Note: the PDK is modified. The flow below ran on ASAP7 with modified .lib files, in which the cells' delays, pin capacitances and power were randomly rescaled. The results are therefore not those of the original ASAP7. The other PDK files (.lef, .gds, wire RC) are unchanged.

**src/rtl/glb_stream_reader.sv**
```systemverilog
// GLB read initiator: walks a byte range through the 1-cycle GLB read port and streams words out.
// Latency: start -> first read next cycle -> m_valid two cycles later; one beat/cycle when m_ready=1.
// Backpressure: credit (inflight + FIFO occupancy) stalls reads so returning data always has a slot.

module sync_fifo #(
  parameter int WIDTH = 8,
  parameter int DEPTH = 4,
  localparam int PW = (DEPTH > 1) ? $clog2(DEPTH) : 1,
  localparam int CW = $clog2(DEPTH + 1)
) (
  input  logic             clk,
  input  logic             rst_n,
  input  logic             wr_vld,
  input  logic [WIDTH-1:0] wr_dat,
  output logic             rd_vld,
  input  logic             rd_rdy,
  output logic [WIDTH-1:0] rd_dat,
  output logic [CW-1:0]    count
);

  logic [WIDTH-1:0] mem [DEPTH];
  logic [PW-1:0]    wr_ptr, rd_ptr;
  logic             push, pop;

  function automatic logic [PW-1:0] ptr_next(input logic [PW-1:0] p);
    return (p == PW'(DEPTH - 1)) ? '0 : p + PW'(1);
  endfunction

  assign rd_vld = (count != '0);
  assign rd_dat = mem[rd_ptr];
  assign push   = wr_vld && (count != CW'(DEPTH));
  assign pop    = rd_vld && rd_rdy;

  always_ff @(posedge clk or negedge rst_n) begin
    if (!rst_n) begin
      for (int i = 0; i < DEPTH; i++) mem[i] <= '0;
      wr_ptr <= '0;
      rd_ptr <= '0;
      count  <= '0;
    end else begin
      if (push) begin
        mem[wr_ptr] <= wr_dat;
        wr_ptr      <= ptr_next(wr_ptr);
      end
      if (pop) rd_ptr <= ptr_next(rd_ptr);
      case ({push, pop})
        2'b10:   count <= count + CW'(1);
        2'b01:   count <= count - CW'(1);
        default: count <= count;
      endcase
    end
  end

endmodule

module glb_stream_reader #(
  parameter int DATA_WIDTH = 8,
  parameter int ADDR_WIDTH = 32,
  parameter int LEN_WIDTH  = 16,
  parameter int FIFO_DEPTH = 4
) (
  input  logic                    clk,
  input  logic                    rst_n,
  input  logic                    start,
  input  logic [ADDR_WIDTH-1:0]   base_addr,
  input  logic [LEN_WIDTH-1:0]    byte_len,
  output logic                    busy,
  output logic                    done,
  output logic [3:0]              glb_re,
  output logic [ADDR_WIDTH-1:0]   glb_r_addr,
  input  logic [DATA_WIDTH*4-1:0] glb_dout,
  output logic                    m_valid,
  input  logic                    m_ready,
  output logic [DATA_WIDTH*4-1:0] m_data,
  output logic [3:0]              m_keep,
  output logic                    m_last
);

  localparam int DW    = DATA_WIDTH * 4;
  localparam int CNT_W = $clog2(FIFO_DEPTH + 1);
  localparam int FW    = DW + 5;

  typedef enum logic [1:0] {IDLE, RUN, DRAIN} state_t;

  state_t                state;
  logic [ADDR_WIDTH-1:0] addr, last_addr;
  logic [LEN_WIDTH-1:0]  remaining, step;
  logic [3:0]            re_mask, tag_keep;
  logic                  inflight, tag_last;
  logic                  issue, issue_last, credit_ok, pop;
  logic [CNT_W-1:0]      occupancy;
  logic                  fifo_rd_vld;
  logic [FW-1:0]         fifo_rd_dat;

  always_comb begin
    re_mask = 4'b1111;
    step    = LEN_WIDTH'(4);
    if (remaining < LEN_WIDTH'(4)) begin
      step = remaining;
      case (remaining[1:0])
        2'd1:    re_mask = 4'b0001;
        2'd2:    re_mask = 4'b0011;
        2'd3:    re_mask = 4'b0111;
        default: re_mask = 4'b0000;
      endcase
    end
  end

  // Occupancy is sampled before this cycle's pop, so a same-cycle pop frees nothing yet.
  assign credit_ok  = ({1'b0, occupancy} + (CNT_W + 1)'(inflight)) < (CNT_W + 1)'(FIFO_DEPTH);
  assign issue      = (state == RUN) && credit_ok;
  assign issue_last = (remaining <= LEN_WIDTH'(4));
  assign glb_re     = issue ? re_mask : 4'b0000;
  assign glb_r_addr = issue ? addr : last_addr;
  assign busy       = (state != IDLE);
  assign pop        = fifo_rd_vld && m_ready;

  always_ff @(posedge clk or negedge rst_n) begin
    if (!rst_n) begin
      state     <= IDLE;
      addr      <= '0;
      last_addr <= '0;
      remaining <= '0;
      inflight  <= 1'b0;
      tag_keep  <= 4'b0000;
      tag_last  <= 1'b0;
      done      <= 1'b0;
    end else begin
      done     <= 1'b0;
      inflight <= issue;
      if (issue) begin
        tag_keep  <= re_mask;
        tag_last  <= issue_last;
        last_addr <= addr;
        addr      <= addr + ADDR_WIDTH'(4);
        remaining <= remaining - step;
      end
      case (state)
        IDLE: begin
          if (start) begin
            if (byte_len != '0) begin
              state     <= RUN;
              addr      <= base_addr;
              remaining <= byte_len;
            end else begin
              done <= 1'b1;
            end
          end
        end
        RUN: begin
          if (issue && issue_last) state <= DRAIN;
        end
        DRAIN: begin
          if (pop && m_last) begin
            state <= IDLE;
            done  <= 1'b1;
          end
        end
        default: state <= IDLE;
      endcase
    end
  end

  sync_fifo #(.WIDTH(FW), .DEPTH(FIFO_DEPTH)) u_ret_fifo (
    .clk    (clk),
    .rst_n  (rst_n),
    .wr_vld (inflight),
    .wr_dat ({glb_dout, tag_keep, tag_last}),
    .rd_vld (fifo_rd_vld),
    .rd_rdy (m_ready),
    .rd_dat (fifo_rd_dat),
    .count  (occupancy)
  );

  assign m_valid = fifo_rd_vld;
  assign {m_data, m_keep, m_last} = fifo_rd_dat;

endmodule

```
**config.mk**
```make
export PLATFORM = asap7
export DESIGN_NAME = glb_stream_reader
export DESIGN_NICKNAME = d
export VERILOG_FILES = /design/src/rtl/glb_stream_reader.sv
export SDC_FILE = /design/constraint.sdc
export NUM_CORES = 1
export LEC_CHECK = 0
export ABC_AREA = 1
export BUFFER_PORTS_ARGS = -buffer_cell BUFx2_ASAP7_75t_R
export CAP_MARGIN = 30
export CELL_PAD_IN_SITES_DETAIL_PLACEMENT = 2
export CELL_PAD_IN_SITES_GLOBAL_PLACEMENT = 2
export CORE_MARGIN = 1.2
export CORE_UTILIZATION = 36
export CORNER = WC
export DETAILED_ROUTE_END_ITERATION = 6
export GPL_TIMING_DRIVEN = 1
export HOLD_SLACK_MARGIN = 12.0
export PLACE_DENSITY_LB_ADDON = 0.1
export SKIP_LAST_GASP = 1
export SLEW_MARGIN = 10
export SYNTH_ARGS = -nofsm -noshare
export SYNTH_HDL_FRONTEND = slang
export SYNTH_HIERARCHICAL = 1
export SYNTH_MINIMUM_KEEP_SIZE = 0
export SYNTH_SLANG_ARGS = --single-unit
export WC_NLDM_LIB_FILES = /design/modified/asap7sc7p5t_AO_RVT_SS_nldm_211120.lib /design/modified/asap7sc7p5t_INVBUF_RVT_SS_nldm_220122.lib /design/modified/asap7sc7p5t_OA_RVT_SS_nldm_211120.lib /design/modified/asap7sc7p5t_SIMPLE_RVT_SS_nldm_211120.lib /design/modified/asap7sc7p5t_SEQ_RVT_SS_nldm_220123.lib
```
**constraint.sdc**
```tcl
# times in ps, capacitances in fF
create_clock -name clk -period 870 [get_ports clk]
set_input_delay 261 -clock clk [delete_from_list [all_inputs] [get_ports clk]]
set_output_delay 261 -clock clk [all_outputs]
set_load 1 [all_outputs]
```
**asap7_excerpts/config.mk**
```make
# Excerpt of asap7/config.mk
# The design's config.mk overrides what is set with ?=.
export DONT_USE_CELLS          = *x1p*_ASAP7* *xp*_ASAP7*
export DONT_USE_CELLS          += SDF* ICG*
export IO_PLACER_H             ?= M4
export IO_PLACER_V             ?= M5
export PLACE_DENSITY ?= 0.60
export MIN_ROUTING_LAYER       ?= M2
export MIN_CLK_ROUTING_LAYER   ?= M4
export MAX_ROUTING_LAYER       ?= M7
```
**asap7_excerpts/tech.lef**
```lef
# Excerpt of asap7/lef/asap7_tech_1x_201209.lef
LAYER M2
  TYPE ROUTING ;
  DIRECTION HORIZONTAL ;
  WIDTH 0.018 ;
  PITCH 0.045 0.036 ;
END M2
LAYER M3
  TYPE ROUTING ;
  DIRECTION VERTICAL ;
  PITCH 0.036 ;
  WIDTH 0.018 ;
END M3
LAYER M4
  TYPE ROUTING ;
  DIRECTION HORIZONTAL ;
  PITCH 0.048 ;
  WIDTH 0.024 ;
END M4
LAYER M5
  TYPE ROUTING ;
  DIRECTION VERTICAL ;
  PITCH 0.048 ;
  WIDTH 0.024 ;
END M5
LAYER M6
  TYPE ROUTING ;
  DIRECTION HORIZONTAL ;
  PITCH 0.064 ;
  WIDTH 0.032 ;
END M6
LAYER M7
  TYPE ROUTING ;
  DIRECTION VERTICAL ;
  PITCH 0.064 ;
  WIDTH 0.032 ;
  TYPE ROUTING ;
  DIRECTION VERTICAL ;
END M7
# Excerpt of asap7/lef/asap7sc7p5t_28_R_1x_220121a.lef
SITE asap7sc7p5t
  CLASS CORE ;
  SIZE 0.054 BY 0.270 ;
END asap7sc7p5t
```
**asap7_excerpts/setRC.tcl**
```tcl
# Excerpt of asap7/setRC.tcl
# Resistance in kohm and capacitance in fF, per um of wire. Final timing uses extracted values instead.
set_layer_rc -layer M2 -resistance 4.62311E-02 -capacitance 1.84542E-01
set_layer_rc -layer M3 -resistance 3.63251E-02 -capacitance 1.53955E-01
set_layer_rc -layer M4 -resistance 2.03083E-02 -capacitance 1.89434E-01
set_layer_rc -layer M5 -resistance 1.93005E-02 -capacitance 1.71593E-01
set_layer_rc -layer M6 -resistance 1.18619E-02 -capacitance 1.76146E-01
set_layer_rc -layer M7 -resistance 1.25311E-02 -capacitance 1.47030E-01
set_wire_rc -signal -resistance 3.23151E-02 -capacitance 1.73323E-01
set_wire_rc -clock -resistance 5.13971E-02 -capacitance 1.44549E-01
```
**asap7_excerpts/modified/cells.lib**
```liberty
/* modified .lib: these are not the original PDK's values */
/* Excerpt of the modified library that the flow read. It holds, for a selection of cell families,
   the type with the most total area after synthesis of the first run. It also covers part of the
   worst setup path after synthesis of the first run. Delay tables are given for some arcs of that
   path, cut to the rows and columns near its slews and loads. Of an arc's conditions, only those
   that set its delay on the path are kept. Further tables are examples, with their first few index
   points only. All files have the units and conditions of the first. Other cells, attributes and
   tables are omitted. */
/* /design/modified/asap7sc7p5t_AO_RVT_SS_nldm_211120.lib (modified) */
library (asap7sc7p5t_AO_RVT_SS_nldm_211120) {
  delay_model : table_lookup;
  capacitive_load_unit (1,ff);
  leakage_power_unit : "1pW";
  time_unit : "1ps";
  voltage_unit : "1V";
  nom_voltage : 0.63;
  lu_table_template (delay_template_7x7_x1) {
    variable_1 : input_net_transition;
    variable_2 : total_output_net_capacitance;
  }
  power_lut_template (power_template_7x7_x1) {
    variable_1 : input_transition_time;
    variable_2 : total_output_net_capacitance;
  }
  cell (AO21x1_ASAP7_75t_R) {
    area : 0.08748;
    leakage_power () {
      value : 1451.97;
    }
    pin (Y) {
      direction : output;
      function : "(A1 * A2) + (B)";
      max_capacitance : 46.08;
      timing () {
        related_pin : "B";
        timing_sense : positive_unate;
        timing_type : combinational;
        when : "(!A1 * A2)";
        cell_fall (delay_template_7x7_x1) {
          index_1 ("40, 80, 160");
          index_2 ("1.44, 2.88, 5.76");
          values ( \
            "75.6554, 89.2654, 114.074", \
            "87.8456, 102.035, 127.193", \
            "104.998, 119.663, 145.328" \
          );
        }
      }
      internal_power () {
        related_pin : "B";
        when : "(!A1 * !A2)";
        rise_power (power_template_7x7_x1) {
          index_1 ("5, 10");
          index_2 ("0.72, 1.44");
          values ( \
            "0.112292, 0.115975", \
            "0.109039, 0.112865" \
          );
        }
      }
    }
    pin (A1) {
      direction : input;
      capacitance : 0.576247;
      rise_capacitance : 0.576247;
      fall_capacitance : 0.567907;
    }
    pin (A2) {
      direction : input;
      capacitance : 0.591642;
      rise_capacitance : 0.591376;
      fall_capacitance : 0.591642;
    }
    pin (B) {
      direction : input;
      capacitance : 0.592638;
      rise_capacitance : 0.588382;
      fall_capacitance : 0.592638;
    }
  }
}
/* /design/modified/asap7sc7p5t_INVBUF_RVT_SS_nldm_220122.lib (modified) */
library (asap7sc7p5t_INVBUF_RVT_SS_nldm_211120) {
  lu_table_template (delay_template_7x7_x1) {
    variable_1 : input_net_transition;
    variable_2 : total_output_net_capacitance;
  }
  cell (BUFx12f_ASAP7_75t_R) {
    area : 0.26244;
    pin (Y) {
      direction : output;
      function : "A";
      max_capacitance : 368.64;
      timing () {
        related_pin : "A";
        timing_sense : positive_unate;
        timing_type : combinational;
        cell_rise (delay_template_7x7_x1) {
          index_1 ("20, 40, 80");
          index_2 ("11.52, 23.04");
          values ( \
            "42.2164, 51.8912", \
            "51.29, 60.904", \
            "64.1901, 74.0848" \
          );
        }
      }
    }
    pin (A) {
      direction : input;
      capacitance : 3.08962;
      rise_capacitance : 3.08962;
      fall_capacitance : 3.08824;
    }
  }
  cell (BUFx2_ASAP7_75t_R) {
    area : 0.0729;
    leakage_power () {
      value : 1810.46;
    }
    pin (Y) {
      direction : output;
      function : "A";
      max_capacitance : 92.16;
    }
    pin (A) {
      direction : input;
      capacitance : 0.71923;
      rise_capacitance : 0.71923;
      fall_capacitance : 0.719052;
    }
  }
  cell (INVx1_ASAP7_75t_R) {
    area : 0.04374;
    leakage_power () {
      value : 572.798;
    }
    pin (Y) {
      direction : output;
      function : "!A";
      max_capacitance : 46.08;
      timing () {
        related_pin : "A";
        timing_sense : negative_unate;
        timing_type : combinational;
        cell_rise (delay_template_7x7_x1) {
          index_1 ("40, 80");
          index_2 ("0.72, 1.44");
          values ( \
            "25.4113, 33.801", \
            "33.6797, 45.3619" \
          );
        }
      }
    }
    pin (A) {
      direction : input;
      capacitance : 0.700307;
      rise_capacitance : 0.700307;
      fall_capacitance : 0.699516;
    }
  }
}
/* /design/modified/asap7sc7p5t_OA_RVT_SS_nldm_211120.lib (modified) */
library (asap7sc7p5t_OA_RVT_SS_nldm_211120) {
  lu_table_template (delay_template_7x7_x1) {
    variable_1 : input_net_transition;
    variable_2 : total_output_net_capacitance;
  }
  cell (OAI21x1_ASAP7_75t_R) {
    area : 0.11664;
    leakage_power () {
      value : 1508.28;
    }
    pin (Y) {
      direction : output;
      function : "(!A1 * !A2) + (!B)";
      max_capacitance : 46.08;
      timing () {
        related_pin : "A1";
        timing_sense : negative_unate;
        timing_type : combinational;
        cell_rise (delay_template_7x7_x1) {
          index_1 ("5, 10");
          index_2 ("0.72, 1.44");
          values ( \
            "18.8901, 24.7354", \
            "20.6536, 26.4711" \
          );
        }
      }
    }
    pin (A1) {
      direction : input;
      capacitance : 1.50123;
      rise_capacitance : 1.50123;
      fall_capacitance : 1.48698;
    }
    pin (A2) {
      direction : input;
      capacitance : 1.27658;
      rise_capacitance : 1.27658;
      fall_capacitance : 1.27385;
    }
    pin (B) {
      direction : input;
      capacitance : 1.70464;
      rise_capacitance : 1.70329;
      fall_capacitance : 1.70464;
    }
  }
}
/* /design/modified/asap7sc7p5t_SIMPLE_RVT_SS_nldm_211120.lib (modified) */
library (asap7sc7p5t_SIMPLE_RVT_SS_nldm_211120) {
  lu_table_template (delay_template_7x7_x1) {
    variable_1 : input_net_transition;
    variable_2 : total_output_net_capacitance;
  }
  power_lut_template (power_template_7x7_x1) {
    variable_1 : input_transition_time;
    variable_2 : total_output_net_capacitance;
  }
  cell (AND2x2_ASAP7_75t_R) {
    area : 0.08748;
    leakage_power () {
      value : 2235.88;
    }
    pin (Y) {
      direction : output;
      function : "(A * B)";
      max_capacitance : 92.16;
      internal_power () {
        related_pin : "B";
        rise_power (power_template_7x7_x1) {
          index_1 ("5, 10, 20");
          index_2 ("1.44, 2.88, 5.76");
          values ( \
            "0.118021, 0.123163, 0.12773", \
            "0.116577, 0.121379, 0.126071", \
            "0.113559, 0.118006, 0.122437" \
          );
        }
      }
    }
    pin (A) {
      direction : input;
      capacitance : 0.460921;
      rise_capacitance : 0.460921;
      fall_capacitance : 0.450269;
    }
    pin (B) {
      direction : input;
      capacitance : 0.5051;
      rise_capacitance : 0.504585;
      fall_capacitance : 0.5051;
    }
  }
  cell (AND3x2_ASAP7_75t_R) {
    area : 0.10206;
    pin (Y) {
      direction : output;
      function : "(A * B * C)";
      max_capacitance : 92.16;
      timing () {
        related_pin : "A";
        timing_sense : positive_unate;
        timing_type : combinational;
        cell_rise (delay_template_7x7_x1) {
          index_1 ("10, 20, 40, 80");
          index_2 ("1.44, 2.88, 5.76");
          values ( \
            "50.8255, 59.1058, 73.0926", \
            "54.1788, 62.4549, 76.2869", \
            "62.1061, 70.3656, 84.209", \
            "75.6974, 84.1355, 98.0134" \
          );
        }
      }
    }
    pin (A) {
      direction : input;
      capacitance : 0.56451;
      rise_capacitance : 0.564333;
      fall_capacitance : 0.56451;
    }
    pin (B) {
      direction : input;
      capacitance : 0.524766;
      rise_capacitance : 0.524766;
      fall_capacitance : 0.514962;
    }
    pin (C) {
      direction : input;
      capacitance : 0.558489;
      rise_capacitance : 0.558489;
      fall_capacitance : 0.547584;
    }
  }
  cell (NAND2x1_ASAP7_75t_R) {
    area : 0.08748;
    leakage_power () {
      value : 693.532;
    }
    pin (Y) {
      direction : output;
      function : "(!A) + (!B)";
      max_capacitance : 46.08;
      timing () {
        related_pin : "A";
        timing_sense : negative_unate;
        timing_type : combinational;
        cell_rise (delay_template_7x7_x1) {
          index_1 ("5, 10");
          index_2 ("0.72, 1.44");
          values ( \
            "29.2866, 38.573", \
            "32.5035, 41.8697" \
          );
        }
      }
    }
    pin (A) {
      direction : input;
      capacitance : 1.16537;
      rise_capacitance : 1.16537;
      fall_capacitance : 1.12445;
    }
    pin (B) {
      direction : input;
      capacitance : 1.1648;
      rise_capacitance : 1.16468;
      fall_capacitance : 1.1648;
    }
  }
  cell (NOR2x1_ASAP7_75t_R) {
    area : 0.08748;
    leakage_power () {
      value : 865.619;
    }
    pin (Y) {
      direction : output;
      function : "(!A * !B)";
      max_capacitance : 46.08;
      timing () {
        related_pin : "B";
        timing_sense : negative_unate;
        timing_type : combinational;
        cell_fall (delay_template_7x7_x1) {
          index_1 ("40, 80");
          index_2 ("0.72, 1.44");
          values ( \
            "40.1655, 50.3133", \
            "54.3931, 68.6804" \
          );
        }
      }
    }
    pin (A) {
      direction : input;
      capacitance : 1.10944;
      rise_capacitance : 1.07745;
      fall_capacitance : 1.10944;
    }
    pin (B) {
      direction : input;
      capacitance : 1.12767;
      rise_capacitance : 1.12767;
      fall_capacitance : 1.12564;
    }
  }
  cell (OR3x1_ASAP7_75t_R) {
    area : 0.08748;
    leakage_power () {
      value : 925.34;
    }
    pin (Y) {
      direction : output;
      function : "(A) + (B) + (C)";
      max_capacitance : 46.08;
      timing () {
        related_pin : "A";
        timing_sense : positive_unate;
        timing_type : combinational;
        cell_rise (delay_template_7x7_x1) {
          index_1 ("5, 10");
          index_2 ("0.72, 1.44, 2.88");
          values ( \
            "36.1915, 45.3601, 62.9291", \
            "39.4725, 48.6862, 66.3379" \
          );
        }
      }
    }
    pin (A) {
      direction : input;
      capacitance : 0.79631;
      rise_capacitance : 0.79631;
      fall_capacitance : 0.795237;
    }
    pin (B) {
      direction : input;
      capacitance : 0.740809;
      rise_capacitance : 0.731248;
      fall_capacitance : 0.740809;
    }
    pin (C) {
      direction : input;
      capacitance : 0.741565;
      rise_capacitance : 0.72861;
      fall_capacitance : 0.741565;
    }
  }
  cell (TIEHIx1_ASAP7_75t_R) {
    area : 0.04374;
    leakage_power () {
      value : 0.86896;
    }
    pin (H) {
      direction : output;
      function : "1";
    }
  }
  cell (XOR2x2_ASAP7_75t_R) {
    area : 0.16038;
    leakage_power () {
      value : 2896.55;
    }
    pin (Y) {
      direction : output;
      function : "(A * !B) + (!A * B)";
      max_capacitance : 92.16;
      timing () {
        related_pin : "A";
        timing_sense : positive_unate;
        timing_type : combinational;
        when : "!B";
        cell_rise (delay_template_7x7_x1) {
          index_1 ("5, 10");
          index_2 ("1.44, 2.88, 5.76");
          values ( \
            "44.0594, 52.2031, 66.2346", \
            "46.0021, 54.1284, 68.15" \
          );
        }
      }
    }
    pin (A) {
      direction : input;
      capacitance : 0.881145;
      rise_capacitance : 0.814847;
      fall_capacitance : 0.881145;
    }
    pin (B) {
      direction : input;
      capacitance : 0.937202;
      rise_capacitance : 0.937202;
      fall_capacitance : 0.928878;
    }
  }
}
/* /design/modified/asap7sc7p5t_SEQ_RVT_SS_nldm_220123.lib (modified) */
library (asap7sc7p5t_SEQ_RVT_SS_nldm_220123) {
  lu_table_template (delay_template_7x7) {
    variable_1 : input_net_transition;
    variable_2 : total_output_net_capacitance;
  }
  power_lut_template (passive_power_template_7x1) {
    variable_1 : input_transition_time;
  }
  cell (DFFASRHQNx1_ASAP7_75t_R) {
    area : 0.37908;
    leakage_power () {
      value : 3764.13;
    }
    pin (QN) {
      direction : output;
      function : "IQN";
      max_capacitance : 46.08;
      timing () {
        related_pin : "CLK";
        timing_sense : non_unate;
        timing_type : rising_edge;
        cell_rise (delay_template_7x7) {
          index_1 ("5, 10");
          index_2 ("2.88, 5.76, 11.52, 23.04");
          values ( \
            "140.685, 173.042, 229.291, 336.95", \
            "143.372, 175.727, 231.981, 339.642" \
          );
        }
      }
    }
    pin (CLK) {
      direction : input;
      capacitance : 0.499079;
      rise_capacitance : 0.499079;
      fall_capacitance : 0.498405;
      internal_power () {
        when : "(!D * !RESETN * !SETN * !QN)";
        rise_power (passive_power_template_7x1) {
          index_1 ("5, 10, 20");
          values ( \
            "0.290807, 0.288654, 0.285242" \
          );
        }
      }
    }
    pin (D) {
      direction : input;
      capacitance : 0.606983;
      rise_capacitance : 0.606983;
      fall_capacitance : 0.599947;
    }
    pin (RESETN) {
      direction : input;
      capacitance : 0.809629;
      rise_capacitance : 0.809629;
      fall_capacitance : 0.806226;
    }
    pin (SETN) {
      direction : input;
      capacitance : 1.18037;
      rise_capacitance : 1.18037;
      fall_capacitance : 1.17978;
    }
    ff (IQN,IQNN) {
      clear : "!SETN";
      clocked_on : "CLK";
      next_state : "!D";
      preset : "!RESETN";
    }
  }
}
```
The following results are with the modified .lib, not the original.
Word-level counts from Yosys, hierarchy flattened
Cells that the tools add are included. W data, S select, Z words.

Add/subtract/negate cells: 7. Order comparisons: 6. Equal/unequal tests: 14. Mux-type cells: 31. Bitwise gates (word level): 2. Reductions and logical operators: 12.

Operators by type and width (number): $mux W32 (5); $bwmux W148 (1); $mux W37 (3); $mux W16 (5); $bmux W37 S2 (1); $demux W37 S2 (1); $add A32 B3 Y32 const B (1); $le A16 B3 Y1 const B (1); $lt A16 B3 Y1 const B (1); $reduce_bool A16 Y1 (1); $sub A16 B16 Y16 (1); $eq A2 B2 Y1 const B (6); $mux W2 (6); $pmux W3 S3 (1); $mux W4 (2); $eq A2 B1 Y1 const B (3); $ge A3 B3 Y1 const B (2); $logic_and A1 B1 Y1 (6); $ne A2 B2 Y1 const B (3); $not A2 Y3 (2); $pmux W2 S3 (1); $pmux W3 S2 (1); $add A2 B1 Y2 const B (2); $add A3 B1 Y4 (1); 12 further kinds (15).

Flip-flop bits (word level): 244. Input bits: 84. Output and inout bits: 76. Logic and storage cells: 87.

Depth between registers and ports, before layout
Gate-level depths: netlist of the first run.

Word-level depth: 7. Gate-level depth with buffers: 12. Gate-level depth less buffers: 11.

Hierarchy
Netlist of the first run, hierarchy kept.

Modules (own cells, without submodules): sync_fifo (instances 1, cells each 815, area an instance 117.136 µm², seq. area each 58.757 µm²); glb_stream_reader (instances 1, cells each 543, area an instance 74.781 µm², seq. area each 33.738 µm²).

Least setup slack after synthesis of the first run
No wires, ideal clock.

Path kind: flip-flop to output port. Start point: register u_ret_fifo.count[2]. End point: output glb_r_addr[17]. Arrival: 676.3 ps. Required time: 609.0 ps. Setup slack: -67.3 ps. Cell stages (with the launch flop): 10. Buffers on the path: 3. Cell sequence: DFFASRHQNx1 > INVx3 > INVx1 > AND3x2 > AND2x4 > BUFx12f > BUFx6f > BUFx4f > NOR2x1 > AO21x1.

Longest elaborated chain between the ends: 4.

Ends and longest elaborated chain: from (decl) (line 18) `output logic [CW-1:0] count`; from (signal assigned) (line 47) `2'b10: count <= count + CW'(1);`; from (signal assigned) (line 48) `2'b01: count <= count - CW'(1);`; from (signal assigned) (line 49) `default: count <= count;`; $add A3 B1 Y4 (line 110) `assign credit_ok = ({1'b0, occupancy} + (CNT_W + 1)'(inflight)) < (CNT_W + 1)'(FIFO_DEPTH);`; $lt A4 B3 Y1 (line 110); $logic_and A1 B1 Y1 (line 111) `assign issue = (state == RUN) && credit_ok;`; $mux W32; to (decl) (line 70) `output logic [ADDR_WIDTH-1:0] glb_r_addr,`.

Every way passes these cells.

Final worst setup path of the first run
Start point: register u_ret_fifo.count[0]. End point: output glb_r_addr[18].

The elaborated chain is that of the path after synthesis.

The excerpt's cells in the synthesized netlist of the first run
Instances and area: DFFASRHQNx1 (number 244, area of all instances 92.496 µm²); AO21x1 (number 205, area of all instances 17.933 µm²); AND2x2 (number 145, area of all instances 12.685 µm²); OAI21x1 (number 105, area of all instances 12.247 µm²); NAND2x1 (number 123, area of all instances 10.760 µm²); INVx1 (number 170, area of all instances 7.436 µm²); XOR2x2 (number 29, area of all instances 4.651 µm²); BUFx2 (number 42, area of all instances 3.062 µm²); NOR2x1 (number 31, area of all instances 2.712 µm²); BUFx12f (number 4, area of all instances 1.050 µm²); OR3x1 (number 6, area of all instances 0.525 µm²); AND3x2 (number 1, area of all instances 0.102 µm²); TIEHIx1 (number 2, area of all instances 0.087 µm²); other types (23) (number 251, area of all instances 26.171 µm²); total (number 1358, area of all instances 191.917 µm²).

Cell delays on the worst setup path before layout of the first run
No wires, ideal clock.

Path kind: flip-flop to output port. Launch clock arrival: 0.0 ps.

Arc by arc: DFFASRHQNx1 (arc CLK -> QN, edge in and out rise -> rise, input slew 0.0 ps, fanout 5, output load 6.90 fF, arc delay 181.5 ps); INVx3 (arc A -> Y, edge in and out rise -> fall, input slew 168.3 ps, fanout 4, output load 5.04 fF, arc delay 58.9 ps); INVx1 (arc A -> Y, edge in and out fall -> rise, input slew 66.6 ps, fanout 1, output load 0.56 fF, arc delay 28.6 ps); AND3x2 (arc A -> Y, edge in and out rise -> rise, input slew 34.5 ps, fanout 7, output load 4.14 fF, arc delay 74.2 ps); AND2x4 (arc A -> Y, edge in and out rise -> rise, input slew 53.6 ps, fanout 1, output load 3.09 fF, arc delay 48.9 ps); BUFx12f (arc A -> Y, edge in and out rise -> rise, input slew 24.7 ps, fanout 10, output load 12.94 fF, arc delay 45.5 ps); BUFx6f (arc A -> Y, edge in and out rise -> rise, input slew 31.9 ps, fanout 10, output load 6.61 fF, arc delay 48.3 ps); BUFx4f (arc A -> Y, edge in and out rise -> rise, input slew 30.9 ps, fanout 10, output load 11.28 fF, arc delay 65.1 ps); NOR2x1 (arc B -> Y, edge in and out rise -> fall, input slew 63.6 ps, fanout 1, output load 0.59 fF, arc delay 46.3 ps); AO21x1 (arc B -> Y, edge in and out fall -> fall, input slew 45.7 ps, fanout 2, output load 1.60 fF, arc delay 78.9 ps).

Arrival: 676.3 ps. Required time: 609.0 ps. Setup slack: -67.3 ps.

The following results are with the modified .lib, not the original.
==> results of run 1 <==
==> state kept, by name, summed over array words and instances (netlist names) <==
register	flops
tag_keep	4
tag_last	1
last_addr	32
inflight	1
addr	32
u_ret_fifo/rd_ptr	2
u_ret_fifo/mem	148
done	1
remaining	16
u_ret_fifo/wr_ptr	2
u_ret_fifo/count	3
state	2
==> synth_stat cells (all sizes together), types with 3 or more instances <==
master     number
DFFASRHQN     244
AO21          210
INV           179
AND2          148
NAND2         126
OAI21         105
OA21           86
BUF            76
AND3           74
NOR2           32
XOR2           29
AOI21          12
AND4            7
OR3             6
AOI22           5
OAI22           5
OA22            4
OR2             3
XNOR2           3
==> cells in the final DEF (no fill, tap or decap), types with 13 or more instances in the layout <==
cell type    instances
AND2x2             144
AND3x1              69
AO21x1             204
BUFx12f             15
BUFx16f             13
BUFx2              161
BUFx3               49
BUFx6f              18
DFFASRHQNx1        244
INVx1              166
NAND2x1            123
NOR2x1              23
OA21x2              86
OAI21x1            105
TIEHIx1            244
XOR2x2              29
==> repair_timing <==
item,CTS,global route
setup buffers,14,12
pin swaps,13,20
resized for setup,84,53
setup endpoints to repair,74,109
gates cloned,10,11
==> through the flow <==
stage                     setup slack [ps]  utilization, %  setup TNS (ps)  hold slack, ps  instances
after floorplan                      -14.5               -            -296             122       1600
after global placement                2.76            41.8               0             126       1907
after detailed placement            -0.735            41.8           -1.78             127       1907
after CTS                             -176            43.7          -11610            82.6       1955
after global routing                  -200            44.5          -12921            72.0       1978
final                                 -170            44.5          -10727            82.2       1978
==> per-layer routing <==
metal	GRT usage, %	wire [um]
M2	19.8	2000
M3	19.4	2530
M4	1.93	262
M5	1.38	119
M6	0	0
M7	0	0
==> cell type report <==
cell class                      instances  area [um^2]
Tie cell                              244         10.7
Timing Repair Buffer                  259         25.5
Multi-Input combinational cell        858         84.5
Sequential cell                       244         92.5
Inverter                              179         8.65
Clock buffer                           19         5.02
Tap cell                              168         4.90
Fill cell                            3314          289
Timing Repair inverter                  2        0.277
Clock inverter                          5        0.321
==> worst max-delay path by stage <==
stage / from / endpoint / slack, ps
after floorplan: u_ret_fifo/count[2] / glb_r_addr[17] / -14
after global placement: u_ret_fifo/rd_ptr[0] / m_last / 3
after detailed placement: u_ret_fifo/rd_ptr[0] / m_data[23] / -0.7
after CTS: u_ret_fifo/count[0] / glb_r_addr[18] / -176
after global routing: u_ret_fifo/count[1] / glb_r_addr[30] / -200
final: u_ret_fifo/count[0] / glb_r_addr[18] / -170
==> power by group <==
part | internal [mW] | switching (mW) | total, mW | leakage [nW]
Clock | 0.131 | 0.105 | 0.236 | 106
Sequential | 0.616 | 0.0999 | 0.716 | 559
Combinational | 0.621 | 0.518 | 1.14 | 1470
Total | 1.37 | 0.723 | 2.09 | 2140
==> cells by family (layout without fill, tap and decap cells) <==
group,after synthesis,count (layout),share of synthesized area [%]
xor gates and xnor gates,32,32,2.68
DFF,244,244,48.2
other,2,244,0.0456
AOI/OAI and AO/OA,429,429,22.5
buffers and inverters,255,464,8.15
and+or+nand+nor,396,397,18.4
==> impl_metrics.ini, run 1 <==
[run_status]
status = finished, violations left
failed_checks = setup timing

[synthesis]
ys_warn_count = 33
yosysSeqAreaShare_pct = 48.2
synthDistinctLibCells = 36
synth_area_leader_cell = DFFASRHQNx1
ys_seq_elements = 244
postSynthAreaPerCell_um2 = 0.141
async_flop_share_pct = 100
netlist.area_leader.share_pct = 48.2
syn_area_um2 = 192
synth_ff_type = DFFASRHQNx1
synth.area.top_cells = DFFASRHQNx1 48%, AO21x1 9.3%, AND2x2 6.6%
synthCells = 1358

[power]
leakage_nw = 2140
p_per_area_nw_per_um2 = 9000
power_mw = 2.09
ir_worst_vdd_v = 0.00275

[critical_path]
reg2reg_from = u_ret_fifo/count[0]
critPathBufInv = 4
rrSetupSlack_ps = 38
crit_fanout = 10
r2r-end = u_ret_fifo/mem[119]
path_cells = INVx2 > AND3x4 > INVx4 > AND2x6 > BUFx4 > AO21x1 > BUFx2
reg2regPathDepth = 8
arrival_ps = 779
cp-end-kind = primary output
worst_path_max_delay_cell = DFFASRHQNx1
critPathKind = register to primary output
cp-start-kind = register
critPathTopFamily = buffers and inverters
worstPathRequired_ps = 609
cp_slowest_stage_delay_ps = 162
cp_num_cells = 7

[clock_network]
clkTransAtPathRegs_ps = 40
htree_levels = 1
ctsHoldBuffers = 0
clk_latency_ps = 191
numClockSinks = 244
ctsRootBufferMaster = BUFx8
cts_tree = done
cts_made_buffers = 14
cts_buffer_depth = 3

[global_routing]
grt_start_max_net_pins = 75
grt_pass1_vias = 13262
groute.usage.overall_pct = 8.78
grt_pass1_wl_um = 7350
overflow = 0

[timing]
setup_viol = 73
max_slew.worst_pin.slew_ps = 252
max_freq_mhz = 961
fin_ws_ps = -170
finClkSkew_ps = 19.7
relSlewSlack_pct = 21.2
min_period_over_period_pct = 120
min_period_ps = 1040
hold_viol_final = 0
drv_slew = 0
rsz0062_at_grt = true

[final_layout]
syn_to_final_growth_pct = 21.1
nets = 1886
fin_area_um2 = 232
antenna_cells = 0
layout-drive-gt1-share_pct = 32.9

[route]
drt_wl_total_um = 4920
wire_per_inst_um = 2.48
dr.pass1.iters = 4
drt_iter0_markers = 219
viasPerCell = 6.80
postRouteAntennaNets = 0
vias = 13442
post-route-drc-count = 0

[floorplan]
die_x_um = 25.5
initial_core_util_pct = 36.8
core_area_um2 = 522
ios = 160
die_h_um = 25.5
row_count = 84
fp.dieArea_um2 = 650

[placement]
dpl_cell_area_um2 = 218
gp_congestion = 0.540
port_buffers = 159
dp_hpwl_um = 3170

[min_path]
holdCritPathClass = primary input to async pin

[run]
maxCapViolations = 0
Power figures use the tool's default switching activity.
==> run 2: changes to the inputs <==
--- a/config.mk
+++ b/config.mk
@@ -10,7 +10,7 @@
 export CAP_MARGIN = 30
 export CELL_PAD_IN_SITES_DETAIL_PLACEMENT = 2
 export CELL_PAD_IN_SITES_GLOBAL_PLACEMENT = 2
-export CORE_MARGIN = 1.2
+export CORE_MARGIN = 0.5
 export CORE_UTILIZATION = 36
 export CORNER = WC
 export DETAILED_ROUTE_END_ITERATION = 6
The following results are with the modified .lib, not the original.
==> impl_metrics.ini, run 2 (synthesized netlist as in run 1, its figures left out) <==
[timing]
fin_ws_ps = -172
max_slew.worst_pin.slew_ps = 242
min_period_ps = 1042
drv_slew = 0
setup_viol = 73
hold_viol_final = 0
min_period_over_period_pct = 120
finClkSkew_ps = 19.3
relSlewSlack_pct = 24.2
max_freq_mhz = 960
rsz0062_at_grt = true

[global_routing]
grt_pass1_vias = 13126
grt_start_max_net_pins = 59
overflow = 0
groute.usage.overall_pct = 9.58
grt_pass1_wl_um = 7180

[power]
p_per_area_nw_per_um2 = 8900
p_int_mw = 1.33
clockPowerShare_pct = 11.7
ir_worst_vdd_v = 0.00248
net-switching-power_uw = 715
swShare_pct = 34.9
leakage_nw = 2080
comb_power_share_pct = 53.1
p_seq_share_pct = 35.2

[route]
postRouteAntennaNets = 0
post-route-drc-count = 0
dr_wl_m4_um = 215
vias = 13245
drt_iter0_markers = 246
viasPerCell = 6.75
m2Wirelength_um = 1870
dr.pass1.iters = 3
routed.top_layer = M5
wire_per_inst_um = 2.33
drt_wl_total_um = 4570
wl_m3_um = 2400

[final_layout]
syn_to_final_growth_pct = 19.9
antenna_cells = 0
final_cell_mix = 244 x DFFASRHQNx1, 244 x TIEHIx1, 203 x AO21x1
top_regs = u_ret_fifo/mem: 148 flops, addr: 32 flops, last_addr: 32 flops
layout-drive-gt1-share_pct = 33.3
largest_reg_flops = 148
top_register = u_ret_fifo/mem
n_fill_cell = 3319
fin_util_pct = 43.6
nets = 1870
fin_area_um2 = 230

[clock_network]
ctsHoldBuffers = 0
numClockSinks = 244
cts_buffer_depth = 3
clk_latency_ps = 191
cts_tree = done
cts_made_buffers = 15
htree_levels = 1
clkTransAtPathRegs_ps = 39
ctsRootBufferMaster = BUFx8

[floorplan]
initial_core_util_pct = 36.4
die_x_um = 24.1
die_h_um = 24.1
ios = 160
row_count = 85
core_area_um2 = 528
fp.dieArea_um2 = 580

[min_path]
holdCritPathClass = primary input to async pin

[run_status]
failed_checks = setup timing
status = finished, violations left

[placement]
port_buffers = 159
dpl_cell_area_um2 = 218
dp_hpwl_um = 3160
gp_congestion = 0.535

[critical_path]
cp-startpoint = u_ret_fifo/rd_ptr[0]
reg2regPathDepth = 9
reg2reg_from = u_ret_fifo/count[0]
cp-end-kind = primary output
crit_fanout = 6
arrival_ps = 781
critPathKind = register to primary output
cp-start-kind = register
worstPathRequired_ps = 609

[run]
maxCapViolations = 0
==> run 2: cell types whose count changed in the layout (fill, tap and decap cells not counted), moves of 6 or more <==
| cell | delta |
|---|---|
| BUFx5 | +6 |
| BUFx6f | -6 |
| NOR2x1 | -15 |
| NOR2x2 | +15 |
==> run 2: through the flow <==
stage	TNS (ps)	hold slack [ps]	total power, mW	instances	worst slack [ps]
3_3_place_gp	0	125	1.70	1910	1.30
2_1_floorplan	-296	122	1.51	1600	-14.5
4_1_cts	-11669	68.4	2.05	1957	-177
5_1_grt	-13269	62.0	2.12	1963	-197
3_5_place_dp	-4.52	127	1.71	1910	-3.51
6_report	-10818	68.4	2.05	1963	-172
==> run 2: timing repair <==
| action | 4_1_cts | 5_1_grt |
|---|---|---|
| setup endpoints to repair | 74 | 122 |
| setup buffers | 14 | 7 |
| gates resized for setup | 96 | 26 |
| pin swaps | 14 | 8 |
| gates cloned | 9 | 0 |
==> run 2: worst paths after layout <==
| kind | endpoint | slack, ps |
|---|---|---|
| setup / recovery | m_last | -172 |
| hold / removal | remaining[6] | 68 |
| setup reg to reg | u_ret_fifo/mem[14] | 26 |
| hold reg to reg | u_ret_fifo/mem[101] | 125 |
| max in group asynchronous | u_ret_fifo/mem[96] | 507 |
| min in group clk | addr[8] | 108 |
==> run 2: final cells by class <==
class / count / area [um^2] / area share (%)
flip-flops and latches: 244 / 92.5 / 40.2
clock buffers: 18 / 4.96 / 2.15
multi-input cells: 858 / 85.7 / 37.2
repair buffers: 244 / 22.3 / 9.71
well taps: 170 / 4.96 / 2.15
inverters: 179 / 8.22 / 3.57
clock inverters: 6 / 0.729 / 0.317
tie cells: 244 / 10.7 / 4.64
==> run 2: worst max-delay path, cell delays in order, from the launching register on <==
cell and delay, ps:
DFFASRHQNx1 147, BUFx3 70, INVx4 37, BUFx6f 55, AO21x1 60, AO21x1 69, NAND2x1 84, BUFx3 70
==> run 2: power groups by stage <==
stage	Clock, mW	Combinational [mW]	Sequential (mW)
floorplan	0	0.794	0.717
global placement	0	0.977	0.725
detailed placement	0	0.985	0.727
CTS	0.245	1.08	0.720
global route	0.253	1.14	0.729
finish	0.241	1.09	0.720
==> run 2: layer usage <==
metal  track usage, %  vias to the layer above
M1                  -                     4973
M2               22.4                     7729
M3               21.0                      441
M4               1.75                      102
M5               1.28                        0
M6                  0                        0
M7                  0                        -
==> run 3: changes to the inputs <==
--- a/config.mk
+++ b/config.mk
@@ -5,13 +5,12 @@
 export SDC_FILE = /design/constraint.sdc
 export NUM_CORES = 1
 export LEC_CHECK = 0
-export ABC_AREA = 1
 export BUFFER_PORTS_ARGS = -buffer_cell BUFx2_ASAP7_75t_R
 export CAP_MARGIN = 30
 export CELL_PAD_IN_SITES_DETAIL_PLACEMENT = 2
 export CELL_PAD_IN_SITES_GLOBAL_PLACEMENT = 2
 export CORE_MARGIN = 0.5
-export CORE_UTILIZATION = 36
+export CORE_UTILIZATION = 37
 export CORNER = WC
 export DETAILED_ROUTE_END_ITERATION = 6
 export GPL_TIMING_DRIVEN = 1
The following results are with the modified .lib, not the original.
==> impl_metrics.ini, run 3 <==
[synthesis]
yosys-top-cells-count = 244 x DFFASRHQNx1, 175 x AO21x1, 124 x NOR2x1
syn_area_um2 = 188
synth.area.top_cells = DFFASRHQNx1 49%, AO21x1 8.1%, NOR2x1 5.8%
yosysSeqAreaShare_pct = 49.2
async_flop_share_pct = 100
synth_area_leader_cell = DFFASRHQNx1
ys_warn_count = 33
ys_seq_elements = 244
netlist.area_leader.share_pct = 49.2
synth_ff_type = DFFASRHQNx1
synth.most_common_cell = DFFASRHQNx1
synthCells = 1263
synthDistinctLibCells = 38
postSynthAreaPerCell_um2 = 0.149

[timing]
setup_viol = 77
hold_viol_final = 0
rsz0062_at_grt = true
finClkSkew_ps = 19.5
min_period_over_period_pct = 123
drv_slew = 0
max_freq_mhz = 938
min_period_ps = 1066
max_slew.worst_pin.slew_ps = 263
fin_ws_ps = -196
relSlewSlack_pct = 17.8

[final_layout]
syn_to_final_growth_pct = 25.2
top_register = u_ret_fifo/mem
layout-drive-gt1-share_pct = 33.3
final_cell_mix = 244 x DFFASRHQNx1, 244 x TIEHIx1, 187 x BUFx2
multiInputGateArea_um2 = 85.9
antenna_cells = 0
n_fill_cell = 3149
regArea_um2 = 92.5
nets = 1834
fin_area_um2 = 235
largest_reg_flops = 148
top_regs = u_ret_fifo/mem: 148 flops, addr: 32 flops, last_addr: 32 flops

[clock_network]
numClockSinks = 244
clk_latency_ps = 188
clkTransAtPathRegs_ps = 39
ctsRootBufferMaster = BUFx8
cts_tree = done
htree_levels = 1
cts_buffer_depth = 3
cts_made_buffers = 14
ctsHoldBuffers = 0

[power]
ir_worst_vdd_v = 0.00256
p_per_area_nw_per_um2 = 9460
leakage_nw = 2070
power_mw = 2.23

[floorplan]
initial_core_util_pct = 37.3
die_h_um = 23.5
ios = 160
row_count = 83
fp.dieArea_um2 = 554
core_area_um2 = 503
die_x_um = 23.5

[placement]
gp_congestion = 0.546
dpl_cell_area_um2 = 219
port_buffers = 159
dp_hpwl_um = 3180

[global_routing]
overflow = 0
groute.usage.overall_pct = 11.0
grt_pass1_wl_um = 7780
grt_pass1_vias = 13859
grt_start_max_net_pins = 75

[critical_path]
reg2reg_from = addr[6]
reg2regPathDepth = 6
r2r-end = addr[25]
cp-start-kind = register
rrSetupSlack_ps = -20
cp-endpoint = m_last
critPathKind = register to primary output
crit_fanout = 8
cp-startpoint = u_ret_fifo/rd_ptr[0]
worstPathRequired_ps = 609
cp-end-kind = primary output
arrival_ps = 805

[route]
dr.pass1.iters = 4
vias = 14013
postRouteAntennaNets = 0
wire_per_inst_um = 2.63
drt_iter0_markers = 293
drt_wl_total_um = 5060
viasPerCell = 7.28
post-route-drc-count = 0

[run_status]
failed_checks = setup timing
status = finished, violations left

[run]
maxCapViolations = 0

[min_path]
holdCritPathClass = primary input to async pin
-- run 3: cell count changes after synthesis, sizes merged, moves of 19 or more --
cell   change
INV       -99
NOR2      +92
OAI21     -89
AND2      -86
OA21      -72
OA211     +56
AOI21     +54
NAND2     -53
XOR2      -23
OR5       +22
OR4       +20
OR3       +19
-- run 3: what timing repair did --
item	CTS	global route
resized for setup	141	47
gates cloned	19	2
hold endpoints to repair	0	0
setup buffers	24	6
pin swaps	9	7
endpoints found under the setup margin	83	229
-- run 3: cell families (layout without fill, tap and decap cells) --
logic type	count (synthesis)	in the layout	synth area share (%)
flops	244	244	49.2
buf+inv	171	424	6.02
xor+xnor	13	13	1.11
compound gates	385	385	21.8
other cells	2	244	0.0466
simple gates	448	448	21.8
-- run 3: worst min-delay path by stage --
stage / endpoint / slack (ps) / depth (start not counted)
after floorplan: tag_last / 127 / 1
final: last_addr[19] / 87 / 1
after global placement: last_addr[25] / 133 / 1
after global routing: last_addr[17] / 83 / 1
after CTS: last_addr[17] / 87 / 1
after detailed placement: tag_last / 133 / 1
-- run 3: power by group --
part | switching [mW] | total [mW] | internal [mW] | leakage (nW)
logic | 0.579 | 1.29 | 0.714 | 1420
registers | 0.0993 | 0.700 | 0.600 | 540
clock network | 0.106 | 0.231 | 0.125 | 102
total | 0.784 | 2.23 | 1.44 | 2070
-- run 3: final cells by class --
type / count / share of cell area [%]
Inverter: 80 / 1.59
Clock buffer: 17 / 2.01
Timing Repair Buffer: 319 / 13.7
Tie cell: 244 / 4.54
Clock inverter: 7 / 0.198
Timing Repair inverter: 1 / 0.0806
Tap cell: 166 / 2.06
Sequential cell: 244 / 39.3
Multi-Input combinational cell: 846 / 36.5
-- run 3: routing by layer --
metal  global-route usage (%)  vias up  routed length, um
M2                       25.7     8248               2040
M7                          0        -                  0
M5                       1.97        0                121
M6                          0        0                  0
M4                       1.64      111                255
M1                          -     5078                  -
M3                       24.0      576               2640
-- run 3: stage by stage --
step,hold slack (ps),utilization [%],setup TNS (ps),std cells,setup slack (ps)
floorplan,127,-,-3354,1505,-104
global placement,133,43.5,-5500,1858,-151
detailed placement,133,43.5,-6024,1858,-160
CTS,87.3,46.4,-28574,1924,-201
global route,82.9,46.7,-15333,1924,-228
finish,87.0,46.7,-12970,1924,-196
-- run 3: critical path, stage by stage, from the launching register on --
cell,delay (ps)
DFFASRHQNx1,190
BUFx12,110
BUFx12f,60
NAND2x1,37
OA211x2,77
AO21x2,83
BUFx2,56
